<file path="src/rtl/uart_tx_feeder.sv">
// uart_tx_feeder: byte FIFO plus pacing stage in front of a UART transmitter
// that has no ready output and restarts on every enable. Bytes are queued at
// any rate and released one per FRAME_CYCLES as a one-cycle enable pulse.
//
// Optional build macro UART_TX_FEEDER_LEVEL_EN adds two outputs:
//   fifo_level [DEPTH_LOG2:0] : registered write-minus-read pointer difference
//   tx_count   [15:0]         : count of enable pulses issued, wraps at 65535
module uart_tx_feeder #(
  parameter int CLOCK_FREQ = 50_000_000,
  parameter int UART_BAUD  = 115200,
  parameter int GAP_BITS   = 1,
  parameter int DEPTH_LOG2 = 4
) (
  input  logic                  clk_in,
  input  logic                  rst_in,
  input  logic [7:0]            wr_data,
  input  logic                  wr_en,
  output logic                  fifo_full,
  output logic                  fifo_empty,
  output logic                  overflow,
  output logic                  busy,
  output logic [7:0]            uart_tx_data,
  output logic                  uart_tx_enable
`ifdef UART_TX_FEEDER_LEVEL_EN
  ,
  output logic [DEPTH_LOG2:0]   fifo_level,
  output logic [15:0]           tx_count
`endif
);

  // Clocks per line bit and enable-to-enable spacing (FRAME_CYCLES must be >= 4).
  localparam int BIT_CYCLES   = CLOCK_FREQ / UART_BAUD + 1;
  localparam int FRAME_CYCLES = BIT_CYCLES * (11 + GAP_BITS);
  localparam int DEPTH        = 1 << DEPTH_LOG2;
  localparam int PTR_W        = DEPTH_LOG2 + 1;

  // Pulse is issued on the edge leaving PULSE; the next pulse needs one WAIT
  // expiry edge, one IDLE pop edge and one PULSE edge, so WAIT counts F-3 down.
  localparam logic [31:0] TIMER_LOAD = 32'(FRAME_CYCLES - 3);

  typedef enum logic [1:0] {
    S_IDLE  = 2'd0,
    S_PULSE = 2'd1,
    S_WAIT  = 2'd2
  } state_t;

  state_t             state_q;
  logic [31:0]        timer_q;
  logic [7:0]         tx_data_q;
  logic               tx_enable_q;

  logic [7:0]         mem_q [DEPTH];
  logic [PTR_W-1:0]   wr_ptr_q;
  logic [PTR_W-1:0]   rd_ptr_q;
  logic [PTR_W-1:0]   wr_ptr_d;
  logic [PTR_W-1:0]   rd_ptr_d;
  logic               full_q;
  logic               empty_q;
  logic               full_d;
  logic               empty_d;
  logic               overflow_q;

  logic               wr_accept;
  logic               pop;

  // A write is taken only when not full; a pop never frees space for a
  // write in the same cycle, so a write while full is always dropped.
  assign wr_accept = wr_en & ~full_q;
  assign pop       = (state_q == S_IDLE) & ~empty_q;

  // Next pointer values and the flags derived from them.
  always_comb begin
    wr_ptr_d = wr_ptr_q;
    rd_ptr_d = rd_ptr_q;
    if (wr_accept) begin
      wr_ptr_d = wr_ptr_q + PTR_W'(1);
    end
    if (pop) begin
      rd_ptr_d = rd_ptr_q + PTR_W'(1);
    end
    empty_d = (wr_ptr_d == rd_ptr_d);
    full_d  = (wr_ptr_d[PTR_W-1] != rd_ptr_d[PTR_W-1]) &&
              (wr_ptr_d[DEPTH_LOG2-1:0] == rd_ptr_d[DEPTH_LOG2-1:0]);
  end

  // FIFO storage: plain array, no reset, so it can map onto block RAM.
  always_ff @(posedge clk_in) begin
    if (wr_accept) begin
      mem_q[wr_ptr_q[DEPTH_LOG2-1:0]] <= wr_data;
    end
  end

  // Pointers, registered full/empty flags and the sticky overflow flag.
  always_ff @(posedge clk_in or posedge rst_in) begin
    if (rst_in) begin
      wr_ptr_q   <= '0;
      rd_ptr_q   <= '0;
      full_q     <= 1'b0;
      empty_q    <= 1'b1;
      overflow_q <= 1'b0;
    end else begin
      wr_ptr_q <= wr_ptr_d;
      rd_ptr_q <= rd_ptr_d;
      full_q   <= full_d;
      empty_q  <= empty_d;
      if (wr_en && full_q) begin
        overflow_q <= 1'b1;
      end
    end
  end

  // Pacing FSM: pop in IDLE, one-cycle enable from PULSE, count down in WAIT.
  always_ff @(posedge clk_in or posedge rst_in) begin
    if (rst_in) begin
      state_q     <= S_IDLE;
      timer_q     <= '0;
      tx_data_q   <= 8'h00;
      tx_enable_q <= 1'b0;
    end else begin
      case (state_q)
        S_IDLE: begin
          tx_enable_q <= 1'b0;
          timer_q     <= '0;
          if (!empty_q) begin
            tx_data_q <= mem_q[rd_ptr_q[DEPTH_LOG2-1:0]];
            state_q   <= S_PULSE;
          end
        end
        S_PULSE: begin
          tx_enable_q <= 1'b1;
          timer_q     <= TIMER_LOAD;
          state_q     <= S_WAIT;
        end
        S_WAIT: begin
          tx_enable_q <= 1'b0;
          if (timer_q == 32'd0) begin
            state_q <= S_IDLE;
          end else begin
            timer_q <= timer_q - 32'd1;
          end
        end
        default: begin
          tx_enable_q <= 1'b0;
          timer_q     <= '0;
          state_q     <= S_IDLE;
        end
      endcase
    end
  end

  assign fifo_full      = full_q;
  assign fifo_empty     = empty_q;
  assign overflow       = overflow_q;
  assign uart_tx_data   = tx_data_q;
  assign uart_tx_enable = tx_enable_q;
  assign busy           = (state_q != S_IDLE) | ~empty_q;

`ifdef UART_TX_FEEDER_LEVEL_EN
  logic [PTR_W-1:0] level_q;
  logic [15:0]      tx_count_q;

  // Occupancy tracks the post-edge pointers; the counter steps with each pulse.
  always_ff @(posedge clk_in or posedge rst_in) begin
    if (rst_in) begin
      level_q    <= '0;
      tx_count_q <= 16'd0;
    end else begin
      level_q <= wr_ptr_d - rd_ptr_d;
      if (state_q == S_PULSE) begin
        tx_count_q <= tx_count_q + 16'd1;
      end
    end
  end

  assign fifo_level = level_q;
  assign tx_count   = tx_count_q;
`endif

endmodule

</file>
<file path="config.mk">
export PLATFORM = ihp-sg13g2
export DESIGN_NAME = uart_tx_feeder
export DESIGN_NICKNAME = d
export VERILOG_FILES = /design/src/rtl/uart_tx_feeder.sv
export SDC_FILE = /design/constraint.sdc
export NUM_CORES = 1
export LEC_CHECK = 0
export ABC_CLOCK_PERIOD_IN_PS = 1900
export BUFFER_PORTS_ARGS = -buffer_cell sg13g2_buf_4
export CORE_AREA = 30 30 196 199
export CTS_BUF_LIST = sg13g2_buf_16
export DETAILED_ROUTE_END_ITERATION = 12
export DIE_AREA = 0 0 226 229
export HOLD_SLACK_MARGIN = 0.08
export PLACE_DENSITY_LB_ADDON = 0.12
export SKIP_LAST_GASP = 1
export SYNTH_ARGS = -nofsm -noshare
export SYNTH_HDL_FRONTEND = slang
export SYNTH_SLANG_ARGS = --single-unit
</file>
<file path="constraint.sdc">
create_clock -name clk_in -period 1.9 [get_ports clk_in]
set_input_delay 0.285 -clock clk_in [delete_from_list [all_inputs] [get_ports clk_in]]
set_output_delay 0.285 -clock clk_in [all_outputs]
set_load 0.01 [all_outputs]
</file>
==> out/metrics.yaml, run 1 <==
min_to: "overflow"
ir_drop_uv: 7550
metal4_length_um: 315
netlist_area_mm2: 0.0158
clkTransAtPathRegs_ps: 20
finalClockSkew_ps: 3.71
wl_mm: 26.2
violations: "fanout limit"
finalSetupViolations: 0
cp-start-kind: "flop"
drv_fanout: 1
row_count: 44
hold_depth: 2
status: "finished with violations"
dp_cells: 813
hold_viol: 0
worstPathMaxFanout: 8
firstDrtPassIters: 4
crit_start: "timer_q[9]"
cts_tree: "done"
final_cells: 870
min_period_over_period: 0.821
place_congestion: 0.481
post_cts_resized: 0
slew_headroom: 0.846
metal2_length_mm: 14.6
numCtsBuffers: 49
cts_max_path_buffers: 3
grt-ovfl-total: 0
final_layout_size_suffix_gt1_frac: 0.110
nNetsFinal: 875
worstMarginPinSlew_ps: 386
grt_use_total: 0.0685
worstReg2RegEnd: "timer_q[24]"
synth_largest_area_cell: "dfrbpq_1"
clock-sinks: 184
syn_to_final_growth_pct: 22.2
grt_pass1_wl_mm: 40.7
fin_crit_ps: 1560
postRouteAntennaNets: 0
yosys_warnings: 1
cts_hold_buffers: 0
synth_area_leaders: "dfrbpq_1 (57%), mux2_1 (17%), mux4_1 (7.7%)"
via_count: 5297
ctsRootBufferMaster: "buf_16"
hpwl_mm: 18.7
vias_per_cell: 6.09
arrival_ps: 1730
synth_top_flop_cell: "dfrbpq_1"
fp.coreArea_mm2: 0.0275
r2r_cells: 7
syn_area_per_cell_um2: 24.1
setup-tns-final_ps: 0
antenna_found_initial: 0
clk_latency_ps: 290
rsz0062_at_grt: "false"
syn-instance-count: 654
power_leakage_nw: 677
synth.top_cell.area_share: 0.571
hp-class: "in2reg"
yosys.cell_count.top_type: "dfrbpq_1"
cap_violations: 0
taps: 0
critPathRequiredTime_ps: 2070
die_w_um: 226
start_util: 0.573
ys_seq_elements: 184
drv_slew: 0
synth_seq_area_share: 0.571
grt_pass1_vias: 5767
io_buffers: 23
fp.dieH_um: 229
power_density_mw_per_mm2: 910
ys_top_cells_by_count: "dfrbpq_1 (184), mux2_1 (146), buf_1 (45), nor2_1 (36), mux4_1 (32)"
critical_path_class: "reg2reg"
diodes: 0
initialDrtViolationCount: 200
clock.fmax_ghz: 0.641
cts_setup_buffers: 0
ios: 24
reg2reg_slack_ps: 340
wl_per_cell_um: 30.1
drc: 0
dieArea_mm2: 0.0518
htreeDepth: 5
wl_metal3_mm: 11.3
fillCellCount: 1133
grt_max_degree: 17
synth.distinct_cells: 37
min-delay-start: "wr_en"
endpoint_kind: "flop"
r2r-start: "timer_q[9]"
per-layer routing:
metal	part of all wire	up-vias	track usage
Metal1	-	2800	-
Metal2	0.56	2440	0.175
Metal3	0.43	57	0.106
Metal4	0.012	0	0.000857
Metal5	0	-	0
cell families after synthesis:
group,Yosys count,synth area share
multiplexers,178,0.245
AND/OR/NAND/NOR,163,0.0990
other,1,0.000460
AO/OA/AOI/OAI,21,0.0130
flip-flops,184,0.571
XOR/XNOR,36,0.0331
buffers and inverters,71,0.0377
worst max-delay path: stages (launching register included):
cell      delay, ps
dfrbpq_1        210
or4_1           230
or4_2           240
or2_2           170
buf_1           160
nor4_2          190
nand2b_2         90
mux2_1          150
flip-flops by register name, summed over array words and instances, names as in the netlist:
register / flops
wr_ptr_q: 5
uart_tx_data: 8
rd_ptr_q: 5
fifo_full: 1
fifo_empty: 1
uart_tx_enable: 1
timer_q: 32
overflow: 1
state_q: 2
mem_q: 128
cells in the final DEF, fill, tap and decap left out, types with 5 or more instances in the layout:
cell | netlist | layout
mux4_1 | 32 | 32
nor3_1 | 18 | 18
a21oi_1 | 8 | 8
buf_4 | 0 | 24
xor2_1 | 5 | 5
buf_2 | 10 | 8
nand2b_1 | 8 | 8
mux2_1 | 146 | 146
nand3_1 | 21 | 21
o21ai_1 | 9 | 9
buf_16 | 0 | 49
xnor2_1 | 31 | 31
or4_1 | 6 | 6
nor4_2 | 5 | 5
nor4_1 | 10 | 10
inv_1 | 11 | 19
dfrbpq_1 | 184 | 184
nand2_1 | 29 | 29
buf_1 | 45 | 60
or3_1 | 5 | 5
tiehi | 1 | 128
nor2_1 | 36 | 36
power by group:
group          internal, mW  switching [mW]  total [mW]
clock network          3.75            1.42        5.17
registers              7.53           0.675        8.21
logic                  2.44            1.72        4.16
layout make-up:
type	instances	area, um^2	share of cell area
clock buffer	49	2220	0.115
clock inverter	8	43.5	0.00226
inverter	11	59.9	0.00311
multi-input combinational	398	6160	0.319
sequential	184	9010	0.467
tie	128	929	0.0482
timing repair buffer	92	856	0.0444
worst max-delay path by stage:
stage | endpoint | slack [ps] | cells after the start
after floorplan | fifo_empty | 430 | 1
after global placement | mem_q[15][4] | 370 | 6
after detailed placement | fifo_full | 310 | 8
after CTS | timer_q[1] | 340 | 7
after global routing | timer_q[24] | 240 | 7
final | timer_q[24] | 340 | 7
stage by stage:
step	power (mW)	setup slack, ps	hold WS (ps)	area, um^2	util
floorplan	11.4	426	267	16700	-
global placement	12.2	368	277	17000	0.618
detailed placement	12.4	310	283	17000	0.618
CTS	17.6	341	167	19300	0.700
global route	18.2	243	165	19300	0.700
finish	17.5	340	188	19300	0.700
(Power assumes the default switching activity.)
==> run 2, diff against run 1 <==
- ABC_AREA: not set -> 1
- ABC_CLOCK_PERIOD_IN_PS: 1900 -> 1500
- clock period: 1.9 -> 1.5 ns (I/O delays scaled with it)
==> run 2 against run 1 <==
  * The run ends with fanout limit, setup timing unresolved
  * Final cell count increased by 44%
  * Maximum frequency grew 3.8%
  * Synthesized area down 0.82%
  * Sequential power increased by 15%
  * Register-to-register slack lost 340 ps
  * Cell area is 3.5% higher
  * First-iteration DRC count up 65%
  * Critical path depth rose by 5
  * Die area did not move
  * Worst hold slack got worse by 51 ps
  * Largest cell class unchanged
  * Largest power group unchanged
==> out/metrics.yaml, run 2 <==
status: "finished with violations"
violations: "fanout limit, setup timing"
start_util: 0.568
drv_fanout: 1
metal2_length_mm: 15.9
critPathRequiredTime_ps: 1670
ir_drop_uv: 17400
path_cells: "nor2_2 -> nand3_1 -> nor3_2 -> nand3_1 -> nor3_2 -> nand3_1 -> buf_4 -> nor3_2 -> buf_2 -> nand3_1 -> nand2b_1 -> nor2b_1"
htreeDepth: 5
design_area_mm2: 0.0200
synth_area_leaders: "dfrbpq_1 (58%), o21ai_1 (11%), nand2_1 (8.4%)"
clk_latency_ps: 290
finalClockSkew_ps: 4.56
synth.distinct_cells: 27
row_count: 44
syn_area_per_cell_um2: 16.2
syn-instance-count: 967
combPwrFrac: 0.120
fillCellCount: 1216
fp.dieH_um: 229
firstDrtPassIters: 4
internal_power_mw: 14.6
fin_crit_ps: 1500
grt_max_degree: 17
slew_headroom: 0.878
synth_seq_area_share: 0.576
hold_viol: 0
synth.top_cell.area_share: 0.576
worstPathMaxFanout: 7
wl_per_cell_um: 23.2
grt_pass1_vias: 7181
syn_to_final_growth_pct: 27.5
min_period_over_period: 1.00
cp_num_buf_inv: 2
finalSetupViolations: 1
cts_max_path_buffers: 3
arrival_ps: 1670
wl_mm: 29.1
crit_family: "simple AND/OR/NAND/NOR gates"
power_density_mw_per_mm2: 913
final_util: 0.724
dpl_cell_area_mm2: 0.0175
metal4_length_um: 879
vias_per_cell: 5.69
synth_largest_area_cell: "dfrbpq_1"
io_buffers: 23
yosys.cell_count.top_type: "o21ai_1"
switching_share: 0.197
p_switching_mw: 3.59
initialDrtViolationCount: 330
worstMarginPinSlew_ps: 305
ys_top_cells_by_count: "o21ai_1 (185), dfrbpq_1 (184), nand2_1 (182), a21oi_1 (75), inv_1 (74)"
postRouteAntennaNets: 0
clock.fmax_ghz: 0.665
cp-start-kind: "flop"
taps: 0
drc: 0
numCtsBuffers: 49
nNetsFinal: 1258
dp_cells: 1190
cap_violations: 0
final_layout_size_suffix_gt1_frac: 0.107
clock-sinks: 184
p_seq_frac: 0.520
wl_metal3_mm: 12.3
grt_use_total: 0.0757
hp-class: "in2reg"
critical_path_class: "reg2reg"
antenna_found_initial: 0
final_cells: 1253
ios: 24
die_w_um: 226
dieArea_mm2: 0.0518
clkTransAtPathRegs_ps: 20
grt-ovfl-total: 0
cts_tree: "done"
diodes: 0
finalWorstSetupSlack_ps: -2.65
final_common_cell: "o21ai_1"
ys_seq_elements: 184
power_leakage_nw: 626
via_count: 7128
grt_pass1_wl_mm: 46.0
timing.hold.ws_ps: 137
synth_top_flop_cell: "dfrbpq_1"
yosys_warnings: 1
ctsRootBufferMaster: "buf_16"
pwr-share-clk: 0.360
rsz0062_at_grt: "true"
netlist_area_mm2: 0.0156
endpoint_kind: "flop"
place_congestion: 0.474
slowest_stage: "dfrbpq_2"
crit_path_max_incr_delay_ps: 180
hpwl_mm: 21.2
drv_slew: 0
cp_common_cell: "nand3_1"
largest_reg_flops: 128
fp.coreArea_mm2: 0.0275
final_cell_mix: "o21ai_1 (185), dfrbpq_1 (182), nand2_1 (177), tiehi (128), buf_1 (117)"
==> run 2: power by group through the flow <==
stage	sequential [mW]	combinational, mW	clock [mW]
5_1_grt	9.58	2.50	6.81
3_3_place_gp	9.47	2.06	0
6_report	9.47	2.19	6.56
3_5_place_dp	9.49	2.14	0
4_1_cts	9.47	2.17	6.60
2_1_floorplan	9.33	1.61	0
==> run 2: layout make-up <==
cell class                      instances  area (um^2)  share of cell area
Clock buffer                           49         2220               0.111
Clock inverter                          8         43.5             0.00218
Inverter                               75          412              0.0206
Multi-Input combinational cell        643         5840               0.293
Sequential cell                       184         9020               0.452
Tie cell                              128          929              0.0466
Timing Repair Buffer                  166         1490              0.0746
==> run 2: per-layer routing <==
layer | vias up | global-route usage | part of all wire
Metal3 | 146 | 0.119 | 0.42
Metal4 | 0 | 0 | 0.030
Metal5 | - | 0 | 0
Metal1 | 3782 | - | -
Metal2 | 3200 | 0.192 | 0.55
==> run 2: kinds of logic (layout without fill, tap and decap cells) <==
| group | after synthesis | after routing | synth area share |
|---|---|---|---|
| DFF | 184 | 184 | 0.576 |
| xor gates and xnor gates | 24 | 24 | 0.0223 |
| other | 1 | 128 | 0.000464 |
| buffers and inverters | 139 | 298 | 0.0589 |
| and+or+nand+nor | 342 | 342 | 0.178 |
| AOI/OAI and AO/OA | 275 | 275 | 0.162 |
| muxes | 2 | 2 | 0.00232 |
==> run 2: per-stage QoR <==
stage	setup TNS, ps	total power, mW	worst slack, ps
final	-2.65	18.2	-2.65
after global routing	-3030	18.9	-130
after CTS	-17.5	18.2	-6.74
after detailed placement	-157	11.6	-32.1
after global placement	-3.84	11.5	-3.84
after floorplan	-5020	10.9	-212
==> run 2: path summary, 6_finish.rpt <==
kind,from,end,slack [ps],depth (start not counted)
worst min register to register,mem_q[2][1],mem_q[2][1],280,2
worst max register to register,timer_q[0],timer_q[27],-3,12
min in group asynchronous,rst_in,timer_q[8],210,2
max in group asynchronous,rst_in,uart_tx_data[1],820,4
worst max-delay path,timer_q[0],timer_q[27],-3,12
worst min-delay path,wr_en,overflow,140,2
==> run 2: what timing repair did <==
item                                    CTS  global route
hold endpoints to repair                  0             0
resized for setup                         1            19
setup buffers                             5             2
pin swaps                                 1             4
hold buffers                              0             0
endpoints found under the setup margin   28            40
==> run 3, diff against run 2 <==
- CORE_AREA: 30 30 196 199 -> 30 30 228 172
- DIE_AREA: 0 0 226 229 -> 0 0 258 202
==> run 3 against run 2 <==
  * The run still ends with fanout limit, setup timing unresolved
  * Sequential share of layout area decreased by 0.59 points
  * Worst hold slack got worse by 9.6 ps
  * Worst setup slack got worse by 210 ps
  * Cell area increased by 1.3%
  * Critical path type unchanged
==> out/metrics.yaml, run 3 (synthesis gave the netlist of run 2 again) <==
finalWorstSetupSlack_ps: -212
start_util: 0.566
slowest_stage: "dfrbpq_2"
hpwl_mm: 22.4
clk_latency_ps: 290
min-delay-start: "wr_en"
finalSetupViolations: 33
critical_path_class: "reg2reg"
hold_depth: 2
syn_to_final_growth_pct: 29.2
fp.dieH_um: 202
cp-start-kind: "flop"
final_layout_size_suffix_gt1_frac: 0.123
via_count: 7221
worstPathMaxFanout: 3
diodes: 0
worstReg2RegEnd: "timer_q[17]"
min_to: "overflow"
power_density_mw_per_mm2: 904
ios: 24
power_leakage_nw: 630
r2r_cells: 13
hold_viol: 0
numCtsBuffers: 49
slew_headroom: 0.849
row_count: 37
final_cell_mix: "o21ai_1 (185), dfrbpq_1 (183), nand2_1 (174), tiehi (128), buf_1 (114)"
status: "finished with violations"
endpoint_kind: "flop"
design_area_mm2: 0.0202
grt-ovfl-total: 0
drv_fanout: 1
clock.fmax_ghz: 0.584
reg2reg_slack_ps: -210
place_congestion: 0.484
arrival_ps: 1870
io_buffers: 23
ctsRootBufferMaster: "buf_16"
cp_common_cell: "nand3_1"
crit_path_max_incr_delay_ps: 180
worstMarginPinSlew_ps: 378
antenna_found_initial: 0
wl_per_cell_um: 24.7
vias_per_cell: 5.69
dpl_cell_area_mm2: 0.0177
ir_drop_uv: 26600
cts_tree: "done"
grt_max_degree: 17
drc: 0
fin_crit_ps: 1710
rsz0062_at_grt: "true"
finalClockSkew_ps: 6.41
nNetsFinal: 1272
grt_use_total: 0.0791
clock-sinks: 184
r2r-start: "timer_q[0]"
min_period_over_period: 1.14
htreeDepth: 5
firstDrtPassIters: 4
dieArea_mm2: 0.0521
final_util: 0.731
path_cells: "nor2_2 -> nand3_1 -> nor3_2 -> nand3_1 -> nor3_2 -> nand3_1 -> buf_1 -> buf_2 -> buf_1 -> nor2_2 -> nand2b_1 -> nand2b_1 -> a21oi_1"
wl_mm: 31.4
clkTransAtPathRegs_ps: 20
metal4_length_um: 921
drv_slew: 0
wl_metal3_mm: 15.4
critPathRequiredTime_ps: 1660
initialDrtViolationCount: 363
metal2_length_mm: 15.0
largest_reg_flops: 128
fp.coreArea_mm2: 0.0277
taps: 0
final_common_cell: "o21ai_1"
hp-class: "in2reg"
cts_max_path_buffers: 3
cap_violations: 0
violations: "fanout limit, setup timing"
grt_pass1_vias: 7485
grt_pass1_wl_mm: 48.7
postRouteAntennaNets: 0
power_mw: 18.3
die_w_um: 258
## run 3: cell types whose count changed in the layout (fill, tap and decap cells not counted), sizes merged
cell and change:
inv +1, buf +14
## run 3: repair_timing
action	4_1_cts	5_1_grt
setup endpoints to repair	14	48
hold buffers	0	0
setup buffers	8	8
pin swaps	1	6
resized for setup	10	27
## run 3: how the worst max path moves through the flow
stage | to | depth (start not counted) | from | slack (ps)
after floorplan | timer_q[1] | 13 | timer_q[0] | -210
after global placement | timer_q[21] | 12 | timer_q[0] | 20
after detailed placement | timer_q[21] | 12 | timer_q[0] | -40
after CTS | timer_q[30] | 12 | timer_q[0] | -40
after global routing | timer_q[17] | 13 | timer_q[0] | -310
final | timer_q[17] | 13 | timer_q[0] | -210
## run 3: where the power goes
group | switching (mW) | internal, mW
Clock | 1.83 | 4.75
Combinational | 1.25 | 0.959
Sequential | 0.557 | 8.92
Total | 3.63 | 14.6
## run 3: cell type report
| cell class | instances | area [um^2] |
|---|---|---|
| Tie cell | 128 | 929 |
| Timing Repair Buffer | 180 | 1720 |
| Clock inverter | 9 | 49.0 |
| Fill cell | 1184 | 7450 |
| Inverter | 75 | 421 |
| Sequential cell | 184 | 9020 |
| Clock buffer | 49 | 2220 |
| Multi-Input combinational cell | 643 | 5850 |
## run 3: metrics by stage
stage | worst slack (ps) | TNS, ps | std cells | hold WS (ps)
2_1_floorplan | -212 | -5020 | 1094 | 254
3_3_place_gp | 18.2 | 0 | 1195 | 275
3_5_place_dp | -39.1 | -184 | 1195 | 269
4_1_cts | -44.6 | -270 | 1261 | 96.7
5_1_grt | -314 | -6440 | 1268 | 98.8
6_report | -212 | -3810 | 1268 | 128
## run 3: critical path: cells and delay by family (launching register included)
| kind | cells | cell delay (ps) |
|---|---|---|
| compound gates | 1 | 90 |
| buf+inv | 3 | 300 |
| flops | 1 | 180 |
| simple gates | 9 | 1010 |
## run 3: metal layers
layer   GRT usage  share of wire  up-vias
Metal1          -              -     3807
Metal2      0.176           0.48     3256
Metal3      0.143           0.49      156
Metal4          0          0.029        2
Metal5          0       0.000096        -
